File: config.mk
export PLATFORM = asap7
export DESIGN_NAME = uart_tx_arb
export DESIGN_NICKNAME = d
export VERILOG_FILES = /design/src/rtl/uart_tx_arb.sv
export SDC_FILE = /design/constraint.sdc
export NUM_CORES = 1
export LEC_CHECK = 0
export ABC_AREA = 1
export BUFFER_PORTS_ARGS = -buffer_cell BUFx4_ASAP7_75t_R
export CELL_PAD_IN_SITES_DETAIL_PLACEMENT = 1
export CELL_PAD_IN_SITES_GLOBAL_PLACEMENT = 1
export CORE_MARGIN = 1
export CORE_UTILIZATION = 46
export CORNER = BC
export DETAILED_ROUTE_END_ITERATION = 10
export PLACE_DENSITY_LB_ADDON = 0.1
export SLEW_MARGIN = 30
export SYNTH_ARGS = -nofsm -noshare
export SYNTH_HDL_FRONTEND = slang
export SYNTH_SLANG_ARGS = --single-unit
File: constraint.sdc
# times in ps, capacitances in fF
create_clock -name clk -period 258 [get_ports clk]
set_input_delay 38.7 -clock clk [delete_from_list [all_inputs] [get_ports clk]]
set_output_delay 38.7 -clock clk [all_outputs]
set_load 0.5 [all_outputs]
File: src/rtl/uart_tx_arb.sv
// Purpose : two-requester byte arbiter in front of a UART transmitter, with packet-level grants.
// Latency : grant is registered one cycle after a valid in IDLE; tx_start/tx_byte are registered on the transfer edge.
// Backpres: reqN_ready follows tx_ready while granted in SEND; tx_start/tx_byte hold until tx_accept.
//
// Ports:
//   clk, rst                 - system clock, async active-high reset
//   reqN_valid/byte/last     - requester N byte stream (N = 0, 1)
//   reqN_ready               - combinational accept strobe to requester N
//   tx_start, tx_byte        - registered byte-load request to the transmitter
//   tx_ready, tx_accept      - transmitter idle flag and one-cycle latch pulse
//   grant                    - one-hot current owner (bit0 = req0), 00 when free
//   pkt_abort                - one-cycle pulse when a stalled packet is revoked
module uart_tx_arb #(
  parameter int MAX_LEN = 64,
  parameter int GAP_MAX = 1024
) (
  input  logic       clk,
  input  logic       rst,
  input  logic       req0_valid,
  input  logic [7:0] req0_byte,
  input  logic       req0_last,
  output logic       req0_ready,
  input  logic       req1_valid,
  input  logic [7:0] req1_byte,
  input  logic       req1_last,
  output logic       req1_ready,
  output logic       tx_start,
  output logic [7:0] tx_byte,
  input  logic       tx_ready,
  input  logic       tx_accept,
  output logic [1:0] grant,
  output logic       pkt_abort
);

  typedef enum logic [1:0] {IDLE, SEND, WAIT_ACC} state_t;

  localparam logic [7:0]  MaxLenC = 8'(MAX_LEN);
  // The abort fires on the edge where the counter would reach GAP_MAX.
  localparam logic [15:0] GapLimC = 16'(GAP_MAX - 1);

  state_t      state_q, state_d;
  logic [1:0]  grant_q, grant_d;
  logic        prio_q, prio_d;       // 1: req1 wins a tie, 0: req0 wins a tie
  logic        tx_start_q, tx_start_d;
  logic [7:0]  tx_byte_q, tx_byte_d;
  logic        pkt_abort_q, pkt_abort_d;
  logic        last_q, last_d;
  logic [7:0]  byte_cnt_q, byte_cnt_d;
  logic [15:0] gap_q, gap_d;

  logic        sel_valid;
  logic        sel_last;
  logic [7:0]  sel_byte;
  logic        xfer;

  // Mux of the granted requester; grant is one-hot so bit1 alone selects.
  assign sel_valid = grant_q[1] ? req1_valid : req0_valid;
  assign sel_last  = grant_q[1] ? req1_last  : req0_last;
  assign sel_byte  = grant_q[1] ? req1_byte  : req0_byte;

  assign req0_ready = ~rst & (state_q == SEND) & grant_q[0] & tx_ready;
  assign req1_ready = ~rst & (state_q == SEND) & grant_q[1] & tx_ready;
  assign xfer       = (state_q == SEND) & sel_valid & tx_ready;

  assign tx_start  = tx_start_q;
  assign tx_byte   = tx_byte_q;
  assign grant     = grant_q;
  assign pkt_abort = pkt_abort_q;

  always_comb begin
    state_d     = state_q;
    grant_d     = grant_q;
    prio_d      = prio_q;
    tx_start_d  = tx_start_q;
    tx_byte_d   = tx_byte_q;
    pkt_abort_d = 1'b0;
    last_d      = last_q;
    byte_cnt_d  = byte_cnt_q;
    gap_d       = gap_q;

    case (state_q)
      IDLE: begin
        if (req0_valid | req1_valid) begin
          if (req0_valid & req1_valid) begin
            grant_d = prio_q ? 2'b10 : 2'b01;
          end else begin
            grant_d = req1_valid ? 2'b10 : 2'b01;
          end
          state_d    = SEND;
          byte_cnt_d = 8'd0;
          gap_d      = 16'd0;
        end
      end

      SEND: begin
        if (xfer) begin
          tx_byte_d  = sel_byte;
          tx_start_d = 1'b1;
          last_d     = sel_last;
          byte_cnt_d = byte_cnt_q + 8'd1;
          gap_d      = 16'd0;
          state_d    = WAIT_ACC;
        end else if (!sel_valid) begin
          // Only a silent requester ages the gap; a tx_ready stall does not.
          if (gap_q >= GapLimC) begin
            pkt_abort_d = 1'b1;
            state_d     = IDLE;
            grant_d     = 2'b00;
            byte_cnt_d  = 8'd0;
            gap_d       = 16'd0;
            prio_d      = grant_q[0];
          end else begin
            gap_d = gap_q + 16'd1;
          end
        end
      end

      WAIT_ACC: begin
        if (tx_accept) begin
          tx_start_d = 1'b0;
          // last and the length limit coinciding still yields one release.
          if (last_q || (byte_cnt_q == MaxLenC)) begin
            state_d    = IDLE;
            grant_d    = 2'b00;
            byte_cnt_d = 8'd0;
            gap_d      = 16'd0;
            prio_d     = grant_q[0];
          end else begin
            state_d = SEND;
          end
        end
      end

      default: begin
        state_d = IDLE;
      end
    endcase
  end

  always_ff @(posedge clk or posedge rst) begin
    if (rst) begin
      state_q     <= IDLE;
      grant_q     <= 2'b00;
      prio_q      <= 1'b0;
      tx_start_q  <= 1'b0;
      tx_byte_q   <= 8'h00;
      pkt_abort_q <= 1'b0;
      last_q      <= 1'b0;
      byte_cnt_q  <= 8'd0;
      gap_q       <= 16'd0;
    end else begin
      state_q     <= state_d;
      grant_q     <= grant_d;
      prio_q      <= prio_d;
      tx_start_q  <= tx_start_d;
      tx_byte_q   <= tx_byte_d;
      pkt_abort_q <= pkt_abort_d;
      last_q      <= last_d;
      byte_cnt_q  <= byte_cnt_d;
      gap_q       <= gap_d;
    end
  end

endmodule

==> results of run 1 <==
cells by family (layout without fill, tap and decap cells):
kind of cell              after synthesis  after routing  share of synthesized area
buffers and inverters                  51             92                    0.08108
AOI/OAI and AO/OA                      60             60                     0.1763
DFF                                    34             34                     0.3676
xor gates and xnor gates               11             11                    0.05031
other                                   1             34                   0.001247
and+or+nand+nor                       110            110                     0.3235
registers in the layout (all words and copies together), names as in the netlist:
name,cells
byte_cnt_q,8
tx_byte,8
state_q,2
prio_q,1
pkt_abort,1
last_q,1
tx_start,1
grant,2
gap_q,10
cell usage after synthesis, drive strengths merged:
| library cell | instances | area (um^2) |
|---|---|---|
| DFFASRHQN | 34 | 12.89 |
| OR5 | 2 | 0.2333 |
| INV | 40 | 1.764 |
| AND3 | 3 | 0.2624 |
| AO21 | 28 | 2.449 |
| NAND3 | 9 | 1.443 |
| AOI21 | 8 | 0.9331 |
| OR3 | 2 | 0.1750 |
| AND2 | 12 | 1.108 |
| XOR2 | 11 | 1.764 |
| BUF | 11 | 1.079 |
| TIEHI | 1 | 0.04374 |
| OAI21 | 24 | 2.799 |
| NOR2 | 32 | 2.916 |
| NAND2 | 42 | 3.791 |
| NOR3 | 8 | 1.414 |
metrics by stage:
step           hold WS, ps  instance area [um^2]
6_report             16.56                 42.34
5_1_grt              14.79                 42.34
4_1_cts              15.87                 42.34
3_5_place_dp         45.93                 41.83
3_3_place_gp         45.93                 41.83
2_1_floorplan        43.98                 36.51
area by class of cell:
class	count	area, um^2	area share
timing repair buffer	45	4.534	0.1071
tap	64	1.866	0.04408
sequential	34	12.89	0.3044
tie	34	1.487	0.03512
clock buffer	7	0.5103	0.01205
multi-input combinational	181	19.29	0.4556
inverter	40	1.764	0.04167
layer usage:
metal	vias up	track usage	routed length, um
M5	0	0.03243	34
M7	-	0	0
M6	0	0	0
M2	1293	0.1693	264
M1	948	-	-
M3	91	0.1459	314
M4	39	0.02044	33
worst max-delay path, cell delays in order, from the launching register on:
cell         delay, ps
DFFASRHQNx1         70
XOR2x2              39
AOI21x1             21
NOR2x2              21
NAND2x2             26
BUFx6f              24
NAND2x1             10
OAI21x1              6
worst paths after layout:
check / start / to / slack [ps] / cells past startpoint
max in group asynchronous: rst / tx_start / 180 / 3
setup reg to reg: state_q[1] / gap_q[6] / 23 / 7
setup / recovery: state_q[1] / gap_q[6] / 23 / 7
min in group clk: tx_accept / tx_start / 24 / 3
hold reg to reg: byte_cnt_q[1] / byte_cnt_q[1] / 46 / 1
hold / removal: rst / state_q[0] / 17 / 2
where the power goes:
group          internal, mW  switching, mW  leakage (nW)
Clock                0.0360         0.0642         0.304
Sequential            0.227         0.0554          3.63
Combinational         0.253          0.330          17.3
Total                 0.516          0.450          21.3
==> out/metrics.cfg, run 1 <==
[die]
start_util = 0.4668
ioPinCount = 38
die_area_um2 = 115.1
die_y_um = 10.73
core_um2 = 75.12
die_x_um = 10.73
num_rows = 32

[worst_setup_path]
path_class = register to register
critPathRequiredTime_ps = 283
endpoint_kind = register
cp_max_fo = 11
crit_arrival_ps = 259
critPathLaunchType = register

[drt]
routedWlPerCell_um = 1.595
viasPerCell = 5.854
first_pass_iters = 3
route.detailed.drc = 0
drtIter0Drc = 50
vias = 2371
antenna_left = 0
wirelength_um = 646

[clocking]
cts_setup_buffers = 0
worstSkewPairLatency_ps = 38
cts_resized = 0
cts_buffers = 5
clockBufferDepth = 2
path_clk_slew_ps = 23
cts_tree = built
root_buffer = BUFx2
cts.sinks = 34
htree_levels = 2
cts-hold-fix-buffers = 0

[final_layout]
fillCellCount = 568
num_antenna_cells = 0
fin_cells = 405
final_common_cell = NAND2x1
layout_common_cells = NAND2x1 (40), INVx1 (39), BUFx4 (37), DFFASRHQNx1 (34), TIEHIx1 (34)
finalNetCount = 365
syn_to_final_growth_pct = 20.75
drive_gt1_frac = 0.2375
final_core_util = 0.5637

[timing]
setup_ws_ps = 23.36
maxSlewHeadroom = 0.7934
setup_viol = 0
fmax_ghz = 4.262
drv_slew = 0
tns_ps = 0
period_minus_slack_ps = 234.6
fin_crit_sh = 0.9094
rsz0062_at_grt = no
hold_viol = 0
worst_slew_pin_slew_ps = 66.11
fin_skew_ps = 3.327

[yosys]
synthCells = 267
yosysUniqueCellTypes = 24
syn-cell-area_um2 = 35.07
synth_seq_cells = 34
yosysSeqAreaShare = 0.3676
postSynthAreaPerCell_um2 = 0.1313
yosysWarnings = 1

[placed_design]
dp_cells = 398
gp_congestion = 0.5272
dp_hpwl_um = 515.3
port_buffers = 37
preCtsSetupSlack_ps = 27.57

[global_routing]
grt_first_pass_wirelength_mm = 1.081
grt_max_degree = 29
grt_usage = 0.07477
grt_pass1_vias = 2372
grt_overflow = 0

[power_and_ir_drop]
p_leak_nw = 21.27
p_per_area_mw_per_mm2 = 22810
vdd_ir_drop_max_mv = 4.495
power.total_uw = 965.6

[run_status]
status = finished, final reports clean

[min_path]
min_path_type = input pin to asynchronous set/reset pin

[flow_run]
drv_cap = 0

No activity file was read; power rests on OpenSTA's default activity.
==> run 2: changes to the inputs <==
--- a/config.mk
+++ b/config.mk
@@ -10,7 +10,7 @@
 export CELL_PAD_IN_SITES_DETAIL_PLACEMENT = 1
 export CELL_PAD_IN_SITES_GLOBAL_PLACEMENT = 1
 export CORE_MARGIN = 1
-export CORE_UTILIZATION = 46
+export CORE_UTILIZATION = 41
 export CORNER = BC
 export DETAILED_ROUTE_END_ITERATION = 10
 export PLACE_DENSITY_LB_ADDON = 0.1
==> constraint.sdc (replaced) <==
# times in ps, capacitances in fF
create_clock -name clk -period 190 [get_ports clk]
set_input_delay 28.5 -clock clk [delete_from_list [all_inputs] [get_ports clk]]
set_output_delay 28.5 -clock clk [all_outputs]
set_load 0.5 [all_outputs]
==> out/metrics.cfg, run 2 (synthesis gave the netlist of run 1 again) <==
[power_and_ir_drop]
power.total_mw = 1.559  ; +61%
p_per_area_mw_per_mm2 = 33490  ; +47%
vdd_ir_drop_max_mv = 8.196  ; +82%
p_leak_nw = 26.03  ; +22%

[clocking]
path_clk_slew_ps = 24  ; about the same
cts.sinks = 34  ; unchanged
cts_buffers = 5  ; unchanged
root_buffer = BUFx2
htree_levels = 2  ; unchanged
worstSkewPairLatency_ps = 39  ; about the same
cts_tree = built
clockBufferDepth = 2  ; unchanged
cts-hold-fix-buffers = 0  ; unchanged

[worst_setup_path]
critPathLaunchType = register
critPathRequiredTime_ps = 216  ; -67 ps
r2r_start = state_q[1]
path_class = register to register
endpoint_kind = register
r2r-end = gap_q[2]
crit_arrival_ps = 215  ; -44 ps
ff2ff_path_depth = 8  ; +1
r2r_slack_ps = 0.9  ; -22 ps
cp_max_fo = 6  ; -5

[die]
num_rows = 33  ; +3.1%
ioPinCount = 38  ; unchanged
die_y_um = 11.25  ; +4.8%
die_x_um = 11.25  ; +4.8%
die_area_um2 = 126.5  ; +9.9%
core_um2 = 81.79  ; +8.9%
start_util = 0.4287  ; -0.03811

[final_layout]
largest_register = gap_q
final_common_cell = NAND2x1
layout_common_cells = NAND2x1 (38), INVx1 (36), BUFx4 (35), BUFx3 (35)
num_antenna_cells = 0  ; unchanged
drive_gt1_frac = 0.3289  ; +0.09138
final_core_util = 0.5690  ; +0.005319
largest_reg_flops = 10  ; unchanged
finalNetCount = 400  ; +9.6%
syn_to_final_growth_pct = 32.72

[drt]
route.detailed.drc = 0  ; unchanged
wirelength_um = 710  ; +9.9%
vias = 2521  ; +6.3%
drtIter0Drc = 31  ; -38%
antenna_left = 0  ; unchanged
first_pass_iters = 2  ; -1
routedWlPerCell_um = 1.603  ; +0.48%
viasPerCell = 5.691  ; -2.8%

[global_routing]
grt_usage = 0.07328  ; -0.001494
grt_max_degree = 30  ; +3.4%
grt_overflow = 0  ; unchanged
grt_pass1_vias = 2609  ; +10%
grt_first_pass_wirelength_mm = 1.171  ; +8.3%

[timing]
fin_skew_ps = 3.878  ; +0.5512 ps
hold_viol = 0  ; unchanged
fin_crit_sh = 0.9953  ; +0.08586
fmax_ghz = 5.288  ; +24%
setup_ws_ps = 0.8926  ; -22.47 ps
worst_slew_pin_slew_ps = 71.48  ; +5.373 ps
maxSlewHeadroom = 0.7766  ; -0.01679
drv_slew = 0  ; unchanged
setup_viol = 0  ; unchanged
period_minus_slack_ps = 189.1  ; -45.53 ps
tns_ps = 0  ; unchanged
rsz0062_at_grt = yes

[placed_design]
dp_hpwl_um = 548.7  ; +6.5%
port_buffers = 37  ; unchanged
gp_congestion = 0.4986  ; -5.4%
preCtsSetupSlack_ps = -1.810  ; -29.38 ps

[flow_run]
drv_cap = 0  ; unchanged

[run_status]
status = finished, final reports clean

[min_path]
min_path_type = input pin to asynchronous set/reset pin

run 2: changes by cell type in the layout (fill, tap and decap cells not counted), moves of 2 or more:
| cell | previous run | this run |
|---|---|---|
| BUFx12 | 0 | 2 |
| INVx1 | 39 | 36 |
| NAND2x1 | 40 | 38 |
| NAND2x2 | 2 | 4 |
| BUFx3 | 7 | 35 |
| BUFx6f | 1 | 6 |
| INVx2 | 1 | 4 |
| BUFx4 | 37 | 35 |
| BUFx4f | 0 | 3 |
run 2: layer usage:
layer  vias up  track usage  routed length (um)
M6           0            0                   0
M1        1018            -                   -
M5           0      0.02916                  35
M7           -            0                   0
M4          33      0.01937                  30
M2        1398       0.1600                 288
M3          72       0.1492                 355
run 2: worst max path at each step:
stage / to / slack (ps) / from / depth (start not counted)
detailed placement: gap_q[0] / -2 / state_q[1] / 7
finish: gap_q[2] / 0.9 / state_q[1] / 8
floorplan: state_q[0] / -9 / state_q[0] / 8
global placement: byte_cnt_q[6] / 0.1 / state_q[1] / 7
global route: gap_q[5] / -7 / state_q[1] / 9
CTS: gap_q[5] / -3 / state_q[1] / 9
run 2: area by class of cell:
class	count	area, um^2
flip-flops and latches	34	12.89
tie cells	34	1.487
inverters	40	1.808
fillers	635	35.25
multi-input cells	181	19.60
clock inverters	1	0.07290
repair buffers	80	7.932
clock buffers	7	0.8311
well taps	66	1.925
run 2: where the power goes:
group          switching, mW  internal, mW  leakage, nW
Clock                 0.0999         0.109        0.723
Combinational          0.518         0.469         21.7
Sequential            0.0537         0.308         3.63
run 2: stage by stage:
stage                     instances  hold WS (ps)  area (um^2)
final                           443         3.631        46.54
after global placement          424         46.81        44.06
after detailed placement        424         46.85        44.06
after CTS                       440         2.587        45.74
after floorplan                 300         36.10        36.58
after global routing            443         1.663        46.54
run 2: critical path: stages (launching register included):
cell	delay, ps
DFFASRHQNx1	54
BUFx3	20
XOR2x2	21
AOI21x1	15
NOR2x2	14
NAND2x2	18
BUFx6f	19
NAND2x1	9
OAI21x1	6
run 2: timing repair:
| item | 4_1_cts | 5_1_grt |
|---|---|---|
| resized for setup | 3 | 13 |
| pin swaps | 1 | 7 |
| endpoints found under the setup margin | 23 | 31 |
| setup buffers | 8 | 2 |
| endpoints found under the hold margin | 0 | 0 |
| gates cloned | 0 | 1 |
==> run 3: changes to the inputs <==
==> constraint.sdc (replaced) <==
# times in ps, capacitances in fF
create_clock -name clk -period 170 [get_ports clk]
set_input_delay 25.5 -clock clk [delete_from_list [all_inputs] [get_ports clk]]
set_output_delay 25.5 -clock clk [all_outputs]
set_load 0.5 [all_outputs]
==> out/metrics.cfg, run 3 (synthesis gave the netlist of run 1 again) <==
[worst_setup_path]
endpoint_kind = register
cp_max_fo = 7  ; +1
path_class = register to register
critPathRequiredTime_ps = 196  ; -20 ps
critPathLaunchType = register
ff2ff_path_depth = 8  ; unchanged
crit_arrival_ps = 218  ; +3 ps

[timing]
fin_crit_sh = 1.129  ; +0.1333
tns_ps = -554.9  ; -554.9 ps
fmax_ghz = 5.212  ; -1.4%
whs_ps = 9.820  ; +6.189 ps
setup_ws_ps = -21.86  ; -22.75 ps
period_minus_slack_ps = 191.9  ; +2.748 ps
fin_skew_ps = 3.558  ; -0.3205 ps
maxSlewHeadroom = 0.7662  ; -0.01038
worst_slew_pin_slew_ps = 74.80  ; +3.322 ps
hold_viol = 0  ; unchanged
rsz0062_at_grt = yes
drv_slew = 0  ; unchanged
setup_viol = 34  ; +34

[global_routing]
grt_overflow = 0  ; unchanged
grt_first_pass_wirelength_mm = 1.266  ; +8.1%
grt_max_degree = 30  ; unchanged
grt_pass1_vias = 2796  ; +7.2%
grt_usage = 0.07859  ; +0.005309

[final_layout]
finalNetCount = 426  ; +6.5%
final_core_util = 0.6164  ; +0.04741
largest_register = gap_q
fillCellCount = 637  ; +0.31%
drive_gt1_frac = 0.4094  ; +0.08052
syn_to_final_growth_pct = 43.78
num_antenna_cells = 0  ; unchanged
final_common_cell = BUFx3
layout_common_cells = BUFx3 (53), INVx1 (36), DFFASRHQNx1 (34), TIEHIx1 (34), BUFx4 (34)
largest_reg_flops = 10  ; unchanged

[clocking]
cts_tree = built
root_buffer = BUFx2
clockBufferDepth = 2  ; unchanged
htree_levels = 2  ; unchanged
cts.sinks = 34  ; unchanged
cts_buffers = 5  ; unchanged
path_clk_slew_ps = 26  ; about the same
worstSkewPairLatency_ps = 39  ; about the same

[die]
ioPinCount = 38  ; unchanged
die_x_um = 11.25  ; unchanged
die_area_um2 = 126.5  ; unchanged
num_rows = 33  ; unchanged
die_y_um = 11.25  ; unchanged
core_um2 = 81.79  ; unchanged
start_util = 0.4287  ; unchanged

[power_and_ir_drop]
switching_share = 0.4295  ; -0.001568
p_per_area_mw_per_mm2 = 38580  ; +15%
vdd_ir_drop_max_mv = 11.05  ; +35%
comb_power_share = 0.678  ; +0.044
switching_power_uw = 835.5  ; +24%
p_int_mw = 1.110  ; +25%
p_leak_nw = 30.61  ; +18%
p_seq_frac = 0.208  ; -0.024
clockPowerShare = 0.113  ; -0.021

[drt]
antenna_left = 0  ; unchanged
wl_m3_um = 410  ; +15%
viasPerCell = 5.748  ; +1.0%
wl_m2_um = 293  ; +1.7%
wirelength_um = 767  ; +8.0%
vias = 2696  ; +6.9%
routedWlPerCell_um = 1.635  ; +2.0%
route.detailed.drc = 0  ; unchanged
drtIter0Drc = 72  ; +130%
m4_length_um = 35  ; +17%
first_pass_iters = 2  ; unchanged

[placed_design]
gp_congestion = 0.5160  ; +3.5%
preCtsSetupSlack_ps = -14.88  ; -13.07 ps
dp_hpwl_um = 570.7  ; +4.0%
port_buffers = 37  ; unchanged

[flow_run]
drv_cap = 0  ; unchanged

[run_status]
violations = negative setup slack
status = finished, violations left

[min_path]
hold_path_depth = 3
min_path_type = input pin to register

run 3: changes by cell type in the layout (fill, tap and decap cells not counted), sizes merged:
cell and change:
BUF +26
run 3: final cells by class:
| type | count | area [um^2] | area share |
|---|---|---|---|
| tie | 34 | 1.487 | 0.02950 |
| tap | 66 | 1.925 | 0.03817 |
| multi-input combinational | 181 | 20.54 | 0.4075 |
| sequential | 34 | 12.89 | 0.2556 |
| timing repair buffer | 106 | 10.86 | 0.2154 |
| inverter | 40 | 1.852 | 0.03673 |
| clock buffer | 7 | 0.7727 | 0.01533 |
| clock inverter | 1 | 0.08748 | 0.001735 |
run 3: worst max-delay path, stage by stage, from the launching register on:
cell and delay, ps:
DFFASRHQNx1 49, BUFx3 18, BUFx3 13, NAND3x1 9, AOI21x1 19, NOR2x2 14, NAND2x2 18, NOR2x2 22
OAI21x1 13
run 3: final timing paths:
| check | from | end | slack (ps) |
|---|---|---|---|
| min | tx_accept | tx_start | 10 |
| min reg2reg | prio_q | prio_q | 49 |
| max | state_q[0] | byte_cnt_q[4] | -22 |
| min in group asynchronous | rst | tx_byte[5] | 12 |
| max reg2reg | state_q[0] | byte_cnt_q[4] | -22 |
| max in group asynchronous | rst | gap_q[9] | 93 |
run 3: metrics by stage:
step / cells / area [um^2] / power (mW)
finish: 469 / 50.42 / 1.945
global route: 469 / 50.42 / 2.016
CTS: 469 / 49.98 / 1.924
detailed placement: 446 / 46.45 / 1.550
global placement: 446 / 46.45 / 1.538
floorplan: 300 / 36.60 / 1.168
run 3: power by group through the flow:
| stage | Sequential (mW) | Combinational [mW] | Clock (mW) |
|---|---|---|---|
| 3_3_place_gp | 0.413 | 1.12 | 0 |
| 3_5_place_dp | 0.414 | 1.14 | 0 |
| 2_1_floorplan | 0.419 | 0.749 | 0 |
| 6_report | 0.405 | 1.32 | 0.220 |
| 5_1_grt | 0.410 | 1.37 | 0.233 |
| 4_1_cts | 0.404 | 1.30 | 0.225 |
run 3: timing repair:
item                                    4_1_cts  5_1_grt
hold buffers                                  1        0
endpoints found under the setup margin       35       35
setup buffers                                14        2
resized for setup                            27       12
endpoints found under the hold margin         4        0
pin swaps                                    19        6
gates cloned                                  1        0
run 3: metal layers:
layer,up-vias,part of all wire,global-route usage
M5,0,0.037,0.02379
M3,101,0.53,0.1720
M4,35,0.046,0.01517
M7,-,0,0
M6,0,0,0
M2,1490,0.38,0.1691
M1,1070,-,-
